### src/rtl/memory_port_arbiter.sv
// memory_port_arbiter: shares one fixed-latency memory port between fetch and load/store,
// data first, with fetch forced through after STARVE_LIMIT consecutive data grants.
module memory_port_arbiter #(
  parameter int DATA_WIDTH = 32,
  parameter int INSTRUCTION_WIDTH = 32,
  parameter int MEM_LATENCY = 1,
  parameter int STARVE_LIMIT = 4
) (
  input  logic                         clk,
  input  logic                         reset,
  input  logic                         if_req_valid,
  input  logic [DATA_WIDTH-1:0]        if_req_addr,
  output logic                         if_req_ready,
  input  logic                         if_flush,
  output logic                         if_rsp_valid,
  output logic [INSTRUCTION_WIDTH-1:0] if_rsp_data,
  input  logic                         ls_req_valid,
  input  logic                         ls_req_write,
  input  logic [DATA_WIDTH-1:0]        ls_req_addr,
  input  logic [DATA_WIDTH-1:0]        ls_req_wdata,
  input  logic [3:0]                   ls_req_byteEn,
  output logic                         ls_req_ready,
  output logic                         ls_rsp_valid,
  output logic [DATA_WIDTH-1:0]        ls_rsp_data,
  output logic                         mem_en,
  output logic                         mem_we,
  output logic [DATA_WIDTH-1:0]        mem_addr,
  output logic [DATA_WIDTH-1:0]        mem_wdata,
  output logic [3:0]                   mem_byteEn,
  input  logic [DATA_WIDTH-1:0]        mem_rdata,
  output logic                         busy
);
  typedef enum logic [1:0] {IDLE, ISSUE, WAIT, RESP} state_t;
  state_t state;
  logic [3:0] cnt, streak;
  logic owner_if, write, drop, force_if, idle, st_wr;
  assign idle = state == IDLE;
  assign force_if = streak == 4'(STARVE_LIMIT) && if_req_valid && !if_flush;
  assign ls_req_ready = idle && ls_req_valid && !force_if;
  assign if_req_ready = idle && if_req_valid && !if_flush && (!ls_req_valid || force_if);
  assign st_wr = ls_req_ready && ls_req_write;
  assign busy = !idle;
  assign if_rsp_valid = state == RESP && owner_if && !drop && !if_flush;
  assign ls_rsp_valid = state == RESP && !owner_if;
  always_ff @(posedge clk or negedge reset)
    if (!reset) begin
      state <= IDLE;
      cnt <= '0;
      streak <= '0;
      owner_if <= 1'b0;
      write <= 1'b0;
      drop <= 1'b0;
      mem_en <= 1'b0;
      mem_we <= 1'b0;
      mem_addr <= '0;
      mem_wdata <= '0;
      mem_byteEn <= '0;
      if_rsp_data <= '0;
      ls_rsp_data <= '0;
    end else begin
      case (state)
        IDLE: begin
          if (ls_req_ready || if_req_ready) begin
            state <= ISSUE;
            mem_en <= 1'b1;
            mem_we <= st_wr;
            write <= st_wr;
            owner_if <= !ls_req_ready;
            mem_addr <= ls_req_ready ? ls_req_addr : if_req_addr;
            mem_wdata <= st_wr ? ls_req_wdata : '0;
            mem_byteEn <= st_wr ? ls_req_byteEn : 4'hf;
          end
          // streak counts data wins only while fetch is actually waiting
          streak <= (ls_req_ready && if_req_valid) ? (streak == 4'(STARVE_LIMIT) ? streak : streak + 4'd1)
                  : ((if_req_ready || !if_req_valid) ? 4'd0 : streak);
        end
        ISSUE: begin
          mem_en <= 1'b0;
          mem_we <= 1'b0;
          cnt <= 4'(MEM_LATENCY);
          drop <= drop || (owner_if && if_flush);
          state <= WAIT;
        end
        WAIT: begin
          drop <= drop || (owner_if && if_flush);
          if (cnt == 4'd1) begin
            state <= RESP;
            if (owner_if) if_rsp_data <= mem_rdata[INSTRUCTION_WIDTH-1:0];
            else ls_rsp_data <= write ? '0 : mem_rdata;
          end else cnt <= cnt - 4'd1;
        end
        RESP: begin
          state <= IDLE;
          drop <= 1'b0;
        end
        default: state <= IDLE;
      endcase
    end
endmodule

### config.mk
export PLATFORM = ihp-sg13g2
export DESIGN_NAME = memory_port_arbiter
export DESIGN_NICKNAME = d
export VERILOG_FILES = /design/src/rtl/memory_port_arbiter.sv
export SDC_FILE = /design/constraint.sdc
export NUM_CORES = 1
export LEC_CHECK = 0
export ABC_AREA = 1
export BUFFER_PORTS_ARGS = -buffer_cell sg13g2_buf_2
export CAP_MARGIN = 40
export CORE_ASPECT_RATIO = 1.25
export CORE_MARGIN = 20
export CORE_UTILIZATION = 50
export DETAILED_ROUTE_END_ITERATION = 12
export PLACE_DENSITY = 0.82
export SYNTH_ARGS = -nofsm -noshare
export SYNTH_HDL_FRONTEND = slang
export SYNTH_SLANG_ARGS = --single-unit
### constraint.sdc
create_clock -name clk -period 2.52 [get_ports clk]
set_clock_uncertainty 0.2 [all_clocks]
set_input_delay 0.756 -clock clk [delete_from_list [all_inputs] [get_ports clk]]
set_output_delay 0.756 -clock clk [all_outputs]
set_load 0.005 [all_outputs]
# Word-level counts from Yosys, hierarchy flattened

Cells that the tools add are included.

Eq/ne operators: 9
Bitwise gates (word level): 1
Add/subtract/negate cells: 2
Mux-type cells: 17
Reductions and logical operators: 39

Operators by type and width:

| kind                                                                     | count |
|---|---|
| 32-bit 2-to-1 mux                                                        | 3 |
| 4-bit 2-to-1 mux                                                         | 5 |
| 1-bit logical AND                                                        | 14 |
| 3-bit AND reduction                                                      | 3 |
| 1-bit logical NOT                                                        | 8 |
| 2-bit one-hot mux with 4 select lines                                    | 1 |
| 4-bit one-hot mux with 2 select lines                                    | 1 |
| 2-bit AND reduction                                                      | 4 |
| 2-bit nonzero test                                                       | 4 |
| 2-bit inequality test (second input constant)                            | 3 |
| 1-bit one-hot mux with 2 select lines                                    | 3 |
| 4-bit by 1-bit adder with 4-bit output (second input constant)           | 1 |
| 2-bit equality test (second input constant)                              | 2 |
| 4-bit by 1-bit equality test with 1-bit output (second input constant)   | 1 |
| 4-bit by 3-bit equality test with 1-bit output (second input constant)   | 1 |
| 1-bit logical OR                                                         | 4 |
| 2-bit 2-to-1 mux                                                         | 2 |
| 4-bit by 1-bit subtractor with 4-bit output (second input constant)      | 1 |
| 2-bit by 1-bit equality test with 1-bit output (second input constant)   | 1 |
| 2-bit logical NOT                                                        | 1 |
| 1-bit 2-to-1 mux                                                         | 2 |
| 2-bit by 1-bit inequality test with 1-bit output (second input constant) | 1 |
| 2-bit OR reduction                                                       | 1 |
| 1-bit inverter                                                           | 1 |

Flip-flop bits (word level): 147
Output and inout bits: 139
Word-level logic and storage cells: 81
Bits of input ports: 138

# Logic depth before layout (Yosys ltp)

Gate-level depths: netlist (run 1).

Depth after elaboration: 8
Gate-level depth with buffers: 11
Gate-level depth less buffers: 10

# Least setup slack after synthesis (run 1)

OpenSTA, ideal clock, no wires.

Path type: input -> output
Start point: input if_req_valid
End point: output ls_req_ready
Path buffers: 2
Slack: 0.344 ns
Stages on the path: 7
Arrival time: 1.220 ns
Path through: inv_4 > nor2_2 > nand3_1 > nand3_1 > buf_2 > buf_4 > inv_1

Longest elaborated chain between the ends: 4

Ends and longest elaborated chain:

| element                        | RTL line | RTL |
|---|---|---|
| start: declaration             | 11       | `input logic if_req_valid,` |
| 1-bit logical AND (2 in a row) | 38       | `assign force_if = streak == 4'(STARVE_LIMIT) && if_req_valid && !if_flush;` |
| 1-bit logical NOT              | 39       | `assign ls_req_ready = idle && ls_req_valid && !force_if;` |
| 1-bit logical AND              | 39       |  |
| end: declaration               | 22       | `output logic ls_req_ready,` |

No other way between the ends.

# Worst setup path in the final report (run 1)

Start point: input if_req_valid
End point: output if_req_ready

Longest elaborated chain between the ends: 4
Elaborated cells between the ends (all ways): 6
Classes of those cells: reduce/logical (6)

Ends and longest elaborated chain:

| element                        | RTL line | RTL |
|---|---|---|
| 1-bit logical AND (2 in a row) | 38       |  |
| 1-bit logical OR               | 40       | `assign if_req_ready = idle && if_req_valid && !if_flush && (!ls_req_valid \|\| force_if);` |
| 1-bit logical AND *            | 40       |  |
| end: declaration               | 13       | `output logic if_req_ready,` |

Every way passes the cells marked *; elsewhere a longest branch is shown, timed or not.

==> impl_metrics.yaml, run 1 <==
outcome:
  status: "finished, violations left"
  violations: "fanout limit"
pwr:
  vdd_ir_drop_max_uv: 5500
  power.density_cell_area_nw_per_um2: 609
  power_leakage_nw: 600
sta:
  post-route-period-util_pct: 92.3
  aggregate_negative_setup_slack_ns: 0
  rsz_0062_raised_after_global_routing: "no"
  period_needed_ns: 2.33
  drv_fanout: 1
  final_max_slew_viol_count: 0
  finalHoldViolations: 0
  worst_pin_slew_ns: 0.466
  fmax_mhz: 430
  setup_viol: 0
  timing.slew.headroom_pct: 81.4
drt:
  routedLengthmetal2_um: 13600
  drtAntennaViolNets: 0
  wl_metal4_um: 956
  viasPerCell: 5.43
  avgRoutedWirePerCell_um: 27.6
  drcViolationCount: 0
  drt_iter0_drc: 297
  number_of_optimization_iterations_in_the_first_detailed_route_pass: 4
  detailroute.wirelength.metal3_um: 13500
  via_count: 5525
  totalWireLength_um: 28100
setup_path:
  worstPathMaxFanout: 4
  arrival_ns: 1.37
  timing.setup.critical_path_class: "primary input to output pin"
  start_kind: "primary input"
  critPathCaptureType: "output pin"
  rrSetupSlack_ns: 0.68
  required_time_of_the_worst_setup_path_ns: 1.56
floorplan:
  std_cell_rows: 45
  tapcell.inserted: 0
  core_region_area_sq_um: 23500
  die_width_um: 178
  die_height_um: 213
  initial_utilization_pct: 50.9
  die_area_sq_um: 38000
  top_level_ports: 277
finish:
  final_cells: 1017
  final_layout_size_suffix_gt1_share_pct: 38.2
  layout.filler_cells: 1098
  antenna_cells: 0
  final_net_count: 1144
  multi_input_area_sq_um: 3660
  syn2layout_area_growth_pct: 34.4
  regArea_sq_um: 7200
synthesis:
  synth_sequential_area_ratio_pct: 60.2
  yosysUniqueCellTypes: 28
  synth.ff_latch_count: 147
  synthesis.area_sq_um: 12000
  synthesis.nets: 770
  synthesis_warning_total: 1
  postSynthCellCount: 632
  synthesis.area_per_instance_sq_um: 18.9
clocking:
  clkTransAtPathRegs_ns: 0.02
  cts_buffers: 49
  ctsResizeCount: 0
  clockBufferDepth: 3
  htree_num_levels: 5
  postCtsSetupBuffers: 0
  tritoncts_clock_tree: "done"
  cts_hold_buffers: 0
  worstSkewPairLatency_ns: 0.36
  cell_chosen_for_the_clock_root: "sg13g2_buf_8"
  clock_sinks: 147
global_routing:
  first_global_vias: 5790
  grt_usage_pct: 9.74
  antenna_found_initial: 0
  grt_first_pass_wirelength_um: 41400
  global_route.overflow_total: 0
  largest_net_degree_at_the_start_of_global_routing: 17
placed_design:
  port_buffers: 276
  dp_cells: 955
  hpwl_um: 22500
  place.gp.congestion: 0.636
run:
  max_cap_viol_count: 0
worst_hold_path:
  hold_class: "flip-flop to flip-flop"
==> placed cells by master, fill, tap and decap left out, types with 3 or more instances in the layout <==
| cell type | count |
|---|---|
| sg13g2_mux2_1 | 32 |
| sg13g2_inv_1 | 97 |
| sg13g2_a21oi_2 | 30 |
| sg13g2_a22oi_1 | 4 |
| sg13g2_buf_8 | 34 |
| sg13g2_inv_2 | 3 |
| sg13g2_nor2_1 | 27 |
| sg13g2_buf_2 | 284 |
| sg13g2_buf_1 | 71 |
| sg13g2_nor2_2 | 15 |
| sg13g2_nor3_1 | 7 |
| sg13g2_nand2b_1 | 34 |
| sg13g2_dfrbpq_1 | 147 |
| sg13g2_buf_4 | 3 |
| sg13g2_nand3_1 | 40 |
| sg13g2_buf_16 | 16 |
| sg13g2_a21oi_1 | 4 |
| sg13g2_o21ai_1 | 102 |
| sg13g2_a21o_1 | 4 |
| sg13g2_nand2_1 | 53 |
==> power by group <==
group / switching, W / internal (W)
clock network: 0.000791 / 0.00189
logic: 0.00116 / 0.00109
registers: 0.000349 / 0.00451
==> metal layers <==
layer   global-route usage [%]  share of wire [%]
Metal2                    22.6                 48
Metal3                    16.7                 48
Metal4                   0.189                3.4
Metal5                       0             0.0036
==> cell families (layout without fill, tap and decap cells) <==
group	after synthesis	count (layout)	share of synthesized area [%]
simple gates	183	183	13.0
flops	147	147	60.2
compound gates	144	144	12.5
buf+inv	124	509	9.26
mux	32	32	4.85
xor+xnor	2	2	0.243
==> cells in the mapped netlist <==
library cell       n  share of area (%)
sg13g2_a21o_1      4               0.42
sg13g2_a21oi_1     4               0.30
sg13g2_a21oi_2    30                3.6
sg13g2_a22oi_1     4               0.36
sg13g2_and3_1      1               0.11
sg13g2_buf_1      10               0.61
sg13g2_buf_16      4                1.5
sg13g2_buf_2       5               0.38
sg13g2_buf_4       9                1.1
sg13g2_buf_8       8                1.6
sg13g2_dfrbpq_1  147                 60
sg13g2_inv_1      84                3.8
sg13g2_inv_2       3               0.18
sg13g2_inv_4       1              0.091
sg13g2_mux2_1     32                4.9
sg13g2_nand2_1    53                3.2
sg13g2_nand2_2     1              0.091
sg13g2_nand2b_1   34                2.6
sg13g2_nand3_1    40                3.0
sg13g2_nand3b_1    1               0.11
sg13g2_nand4_1     1              0.091
sg13g2_nor2_1     27                1.6
sg13g2_nor2_2     15                1.4
sg13g2_nor2b_1     1              0.076
sg13g2_nor2b_2     2               0.21
sg13g2_nor3_1      7               0.53
sg13g2_o21ai_1   102                7.7
sg13g2_xnor2_1     2               0.24
==> state kept, by name, indices dropped and copies added (netlist names) <==
name and count:
drop 1, mem_byteEn 4, mem_we 1, mem_en 1, cnt 4, if_rsp_data 32, owner_if 1, ls_rsp_data 32
write 1, state 2, mem_wdata 32, mem_addr 32, streak 4
==> worst max-delay path, cell delays in order <==
cell,delay [ns]
sg13g2_buf_2,0.09
sg13g2_inv_4,0.04
sg13g2_nor2_2,0.08
sg13g2_inv_2,0.05
sg13g2_nor2_2,0.06
sg13g2_nor2b_2,0.04
sg13g2_nor3_1,0.13
sg13g2_buf_2,0.12
==> through the flow <==
| step | setup WS [ns] | hold WS [ns] | utilization [%] | cell area, sq um | power [W] |
|---|---|---|---|---|---|
| final | 0.194 | 0.0862 | 68.4 | 16100 | 0.00979 |
| after global routing | 0.100 | 0.102 | 68.4 | 16100 | 0.0102 |
| after CTS | 0.188 | 0.0885 | 68.4 | 16100 | 0.00984 |
| after detailed placement | 0.188 | 0.0809 | 61.7 | 14500 | 0.00711 |
| after global placement | 0.237 | 0.0767 | 61.7 | 14500 | 0.00703 |
| after floorplan | 0.344 | 0.0675 | - | 12000 | 0.00605 |
==> worst paths after layout <==
| path | from | to | cells after the start |
|---|---|---|---|
| setup reg to reg | cnt[3] | ls_rsp_data[4] | 9 |
| hold reg to reg | mem_wdata[20] | mem_wdata[20] | 2 |
| min in group asynchronous | reset | mem_addr[31] | 2 |
| setup / recovery | if_req_valid | if_req_ready | 8 |
| hold / removal | mem_wdata[20] | mem_wdata[20] | 2 |
| max in group asynchronous | reset | if_rsp_data[7] | 4 |
==> layout make-up <==
type	instances	area share, %
Sequential cell	147	44.8
Multi-Input combinational cell	361	22.8
Clock inverter	13	0.440
Timing Repair Buffer	359	19.6
Inverter	88	3.05
Clock buffer	49	9.35
Power figures use the tool's default switching activity.
==> inputs of run 2 (changes only) <==
--- a/config.mk
+++ b/config.mk
@@ -8,7 +8,7 @@
 export ABC_AREA = 1
 export BUFFER_PORTS_ARGS = -buffer_cell sg13g2_buf_2
 export CAP_MARGIN = 40
-export CORE_ASPECT_RATIO = 1.25
+export CORE_ASPECT_RATIO = 0.75
 export CORE_MARGIN = 20
 export CORE_UTILIZATION = 50
 export DETAILED_ROUTE_END_ITERATION = 12
==> run 2 against run 1 <==
  * The flow still finishes with violations (fanout limit)
  * Combinational power about the same
  * Final cell count rose by 0.20%
  * Core utilization is 1.8 points higher
  * Fmax is 0.85% lower
  * Setup slack worse by 0.020 ns
  * Highest routed layer unchanged
==> impl_metrics.yaml, run 2 (same netlist as run 1, synthesis figures left out) <==
clocking:
  clock_sinks: 147
  htree_num_levels: 5
  tritoncts_clock_tree: "done"
  cts_buffers: 49
  postCtsSetupBuffers: 0
  cell_chosen_for_the_clock_root: "sg13g2_buf_8"
  clockBufferDepth: 3
  clkTransAtPathRegs_ns: 0.03
  ctsResizeCount: 0
  cts_hold_buffers: 0
  worstSkewPairLatency_ns: 0.36
placed_design:
  port_buffers: 276
  place.gp.congestion: 0.618
  hpwl_um: 22800
  detailedPlace.worstSlack_ns: 0.120
  dp_cells: 957
sta:
  aggregate_negative_setup_slack_ns: 0
  setup_viol: 0
  worst_pin_slew_ns: 0.488
  fmax_mhz: 426
  finalHoldViolations: 0
  timing.slew.headroom_pct: 80.5
  final_max_slew_viol_count: 0
  drv_fanout: 1
  rsz_0062_raised_after_global_routing: "no"
  post-route-period-util_pct: 93.1
  timing.final.ws_setup_ns: 0.174
  period_needed_ns: 2.35
worst_hold_path:
  hold_class: "flip-flop to flip-flop"
global_routing:
  antenna_found_initial: 0
  global_route.overflow_total: 0
  grt_first_pass_wirelength_um: 42000
  grt_usage_pct: 9.70
  largest_net_degree_at_the_start_of_global_routing: 17
  first_global_vias: 5934
pwr:
  netSwitchingFraction_pct: 23.5
  power.density_cell_area_nw_per_um2: 608
  seq_power_share_pct: 49.7
  power.internal_w: 0.00747
  power_frac_comb_pct: 22.7
  vdd_ir_drop_max_uv: 6040
  power_leakage_nw: 561
  clockPowerShare_pct: 27.6
  total_switching_power_w: 0.00230
setup_path:
  start_kind: "primary input"
  timing.setup.critical_path_class: "primary input to output pin"
  required_time_of_the_worst_setup_path_ns: 1.56
  max_stage_delay_on_crit_path_ns: 0.12
  worst_path_max_delay_cell: "sg13g2_nor3_1"
  critPathCaptureType: "output pin"
  worstPathMaxFanout: 4
  path_cells: "buf_2 > inv_4 > nor2_2 > inv_2 > nor2_2 > nor2b_2 > nor3_1 > buf_2"
  arrival_ns: 1.39
  rrSetupSlack_ns: 0.75
finish:
  final_cells: 1019
  final_cell_mix: "278 x sg13g2_buf_2, 147 x sg13g2_dfrbpq_1, 102 x sg13g2_o21ai_1"
  layout.filler_cells: 1037
  layout_commonest_cell: "sg13g2_buf_2"
  final_net_count: 1146
  antenna_cells: 0
  final_core_util_pct: 70.2
  final_layout_size_suffix_gt1_share_pct: 37.4
  syn2layout_area_growth_pct: 34.2
run:
  max_cap_viol_count: 0
outcome:
  violations: "fanout limit"
  status: "finished, violations left"
floorplan:
  initial_utilization_pct: 52.3
  top_level_ports: 277
  core_region_area_sq_um: 22900
  die_area_sq_um: 38000
  std_cell_rows: 34
  die_width_um: 219
  die_height_um: 174
  tapcell.inserted: 0
drt:
  via_count: 5534
  number_of_optimization_iterations_in_the_first_detailed_route_pass: 4
  drt_iter0_drc: 169
  drtAntennaViolNets: 0
  totalWireLength_um: 28000
  viasPerCell: 5.43
  avgRoutedWirePerCell_um: 27.5
  drcViolationCount: 0
==> run 2: power by group through the flow <==
| stage | Combinational, W | Sequential, W | Clock [W] |
|---|---|---|---|
| floorplan | 0.00122 | 0.00482 | 0 |
| global placement | 0.00219 | 0.00485 | 0 |
| detailed placement | 0.00224 | 0.00487 | 0 |
| CTS | 0.00225 | 0.00487 | 0.00272 |
| global route | 0.00248 | 0.00493 | 0.00283 |
| finish | 0.00222 | 0.00486 | 0.00270 |
==> run 2: worst max-delay path: cells and delay by family <==
kind / cells / cell delay, ns
simple gates: 4 / 0.32
buf+inv: 4 / 0.31
==> run 2: cell type report <==
| class | instances | area (sq um) | share of cell area [%] |
|---|---|---|---|
| Clock buffer | 49 | 1500 | 9.36 |
| Clock inverter | 13 | 70.8 | 0.440 |
| Multi-Input combinational cell | 361 | 3660 | 22.8 |
| Sequential cell | 147 | 7200 | 44.8 |
| Timing Repair Buffer | 361 | 3140 | 19.5 |
| Inverter | 88 | 490 | 3.05 |
==> run 2: final timing paths <==
kind	from	to	cells after the start
max reg2reg	state[0]	mem_wdata[18]	8
max	if_req_valid	if_req_ready	8
min reg2reg	cnt[3]	cnt[3]	2
min in group asynchronous	reset	mem_wdata[0]	2
min	cnt[3]	cnt[3]	2
max in group asynchronous	reset	ls_rsp_data[27]	4
==> run 2: routing by layer <==
metal	wire [um]	global-route usage [%]	share of wire (%)
Metal5	15	0	0.053
Metal2	13900	21.9	50
Metal3	13800	17.3	49
Metal4	313	0.0691	1.1
==> run 2: through the flow <==
step / cell area, sq um / hold slack (ns) / power [W]
finish: 16100 / 0.0872 / 0.00977
global route: 16100 / 0.108 / 0.0102
CTS: 16100 / 0.0897 / 0.00984
detailed placement: 14500 / 0.0804 / 0.00711
global placement: 14500 / 0.0789 / 0.00703
floorplan: 12000 / 0.0675 / 0.00605
==> inputs of run 3 (changes only) <==
--- a/config.mk
+++ b/config.mk
@@ -7,8 +7,8 @@
 export LEC_CHECK = 0
 export ABC_AREA = 1
 export BUFFER_PORTS_ARGS = -buffer_cell sg13g2_buf_2
-export CAP_MARGIN = 40
-export CORE_ASPECT_RATIO = 0.75
+export CAP_MARGIN = 20
+export CORE_ASPECT_RATIO = 1.75
 export CORE_MARGIN = 20
 export CORE_UTILIZATION = 50
 export DETAILED_ROUTE_END_ITERATION = 12
==> run 3 against run 2 <==
  * Clock-buffer cell count unchanged
  * Setup slack better by 0.012 ns
  * The flow still finishes with violations (fanout limit)
  * Combinational power rose by 3%
  * Worst hold slack worse by 0.00079 ns
  * Highest routed layer is now Metal4
  * Non-clock buffer count is 2 higher
  * Largest cell class unchanged
  * Power up 0.92%
  * Critical endpoint unchanged
  * Sequential cell count unchanged
  * Critical path depth unchanged
  * Sequential power is essentially flat
  * Clock power hardly changed
==> impl_metrics.yaml, run 3 (same netlist as run 1, synthesis figures left out) <==
outcome:
  status: "finished, violations left"
  violations: "fanout limit"
sta:
  drv_fanout: 1
  period_needed_ns: 2.33
  post-route-period-util_pct: 92.6
  timing.final.ws_setup_ns: 0.186
  finalHoldViolations: 0
  timing.slew.headroom_pct: 82.5
  setup_viol: 0
  final_max_slew_viol_count: 0
  worst_pin_slew_ns: 0.440
  rsz_0062_raised_after_global_routing: "no"
  fmax_mhz: 428
  aggregate_negative_setup_slack_ns: 0
floorplan:
  core_region_area_sq_um: 23400
  die_width_um: 157
  tapcell.inserted: 0
  die_height_um: 245
  die_area_sq_um: 38400
  std_cell_rows: 53
  top_level_ports: 277
  initial_utilization_pct: 51.2
setup_path:
  start_kind: "primary input"
  arrival_ns: 1.38
  critPathCaptureType: "output pin"
  timing.setup.critical_path_class: "primary input to output pin"
  worstPathMaxFanout: 4
  required_time_of_the_worst_setup_path_ns: 1.56
finish:
  antenna_cells: 0
  multi_input_area_sq_um: 3660
  regArea_sq_um: 7200
  layout_commonest_cell: "sg13g2_buf_2"
  final_cell_mix: "281 x sg13g2_buf_2, 147 x sg13g2_dfrbpq_1, 102 x sg13g2_o21ai_1"
  syn2layout_area_growth_pct: 34.4
  final_layout_size_suffix_gt1_share_pct: 37.6
  final_net_count: 1148
  layout.filler_cells: 1078
global_routing:
  global_route.overflow_total: 0
  antenna_found_initial: 0
  largest_net_degree_at_the_start_of_global_routing: 17
  grt_usage_pct: 10.2
  first_global_vias: 5727
  grt_first_pass_wirelength_um: 42800
drt:
  drt_iter0_drc: 313
  number_of_optimization_iterations_in_the_first_detailed_route_pass: 4
  avgRoutedWirePerCell_um: 29.0
  drtAntennaViolNets: 0
  via_count: 5696
  drcViolationCount: 0
  totalWireLength_um: 29600
  viasPerCell: 5.58
clocking:
  clockBufferDepth: 3
  cts_hold_buffers: 0
  cts_buffers: 49
  htree_num_levels: 5
  worstSkewPairLatency_ns: 0.36
  clock_sinks: 147
  postCtsSetupBuffers: 0
  tritoncts_clock_tree: "done"
  cell_chosen_for_the_clock_root: "sg13g2_buf_8"
  clkTransAtPathRegs_ns: 0.02
  ctsResizeCount: 0
run:
  max_cap_viol_count: 0
worst_hold_path:
  hold_class: "flip-flop to flip-flop"
placed_design:
  port_buffers: 276
  detailedPlace.worstSlack_ns: 0.192
  place.gp.congestion: 0.674
  hpwl_um: 23500
pwr:
  vdd_ir_drop_max_uv: 13400
  power.density_cell_area_nw_per_um2: 613
  power_leakage_nw: 586
-- run 3: critical path, stage by stage --
cell and delay, ns:
sg13g2_buf_2 0.09, sg13g2_inv_4 0.04, sg13g2_nor2_2 0.08, sg13g2_inv_2 0.05, sg13g2_nor2_2 0.06, sg13g2_nor2b_2 0.05, sg13g2_nor3_1 0.12, sg13g2_buf_2 0.13
-- run 3: final cells by class --
type | count | share of cell area (%)
Clock buffer | 49 | 9.35
Timing Repair Buffer | 363 | 19.6
Inverter | 88 | 3.05
Clock inverter | 13 | 0.440
Multi-Input combinational cell | 361 | 22.8
Sequential cell | 147 | 44.8
-- run 3: report_power, final --
part | internal [W] | switching (W)
combinational | 0.00107 | 0.00121
sequential | 0.00451 | 0.000361
clock | 0.00189 | 0.000819
-- run 3: final timing paths --
path / startpoint / end / slack [ns] / cells past startpoint
setup / recovery: if_req_valid / if_req_ready / 0.19 / 8
hold / removal: mem_wdata[9] / mem_wdata[9] / 0.09 / 2
setup reg to reg: cnt[3] / ls_rsp_data[5] / 0.65 / 9
hold reg to reg: mem_wdata[9] / mem_wdata[9] / 0.09 / 2
max in group asynchronous: reset / if_rsp_data[22] / 1.09 / 4
min in group asynchronous: reset / mem_wdata[5] / 0.47 / 1
-- run 3: metrics by stage --
| step | hold WS [ns] | area [sq um] | utilization (%) | instances | total power [W] |
|---|---|---|---|---|---|
| floorplan | 0.0675 | 12000 | - | 632 | 0.00605 |
| CTS | 0.0887 | 16100 | 68.8 | 1021 | 0.00990 |
| global placement | 0.0766 | 14500 | 62.1 | 959 | 0.00704 |
| global route | 0.101 | 16100 | 68.8 | 1021 | 0.0103 |
| finish | 0.0864 | 16100 | 68.8 | 1021 | 0.00986 |
| detailed placement | 0.0806 | 14500 | 62.1 | 959 | 0.00713 |
-- run 3: layer usage --
layer / global-route usage (%) / share of wire, % / wire (um)
Metal2: 23.2 / 46 / 13600
Metal3: 18.1 / 51 / 15100
Metal4: 0.0955 / 2.9 / 860
Metal5: 0 / 0 / 0
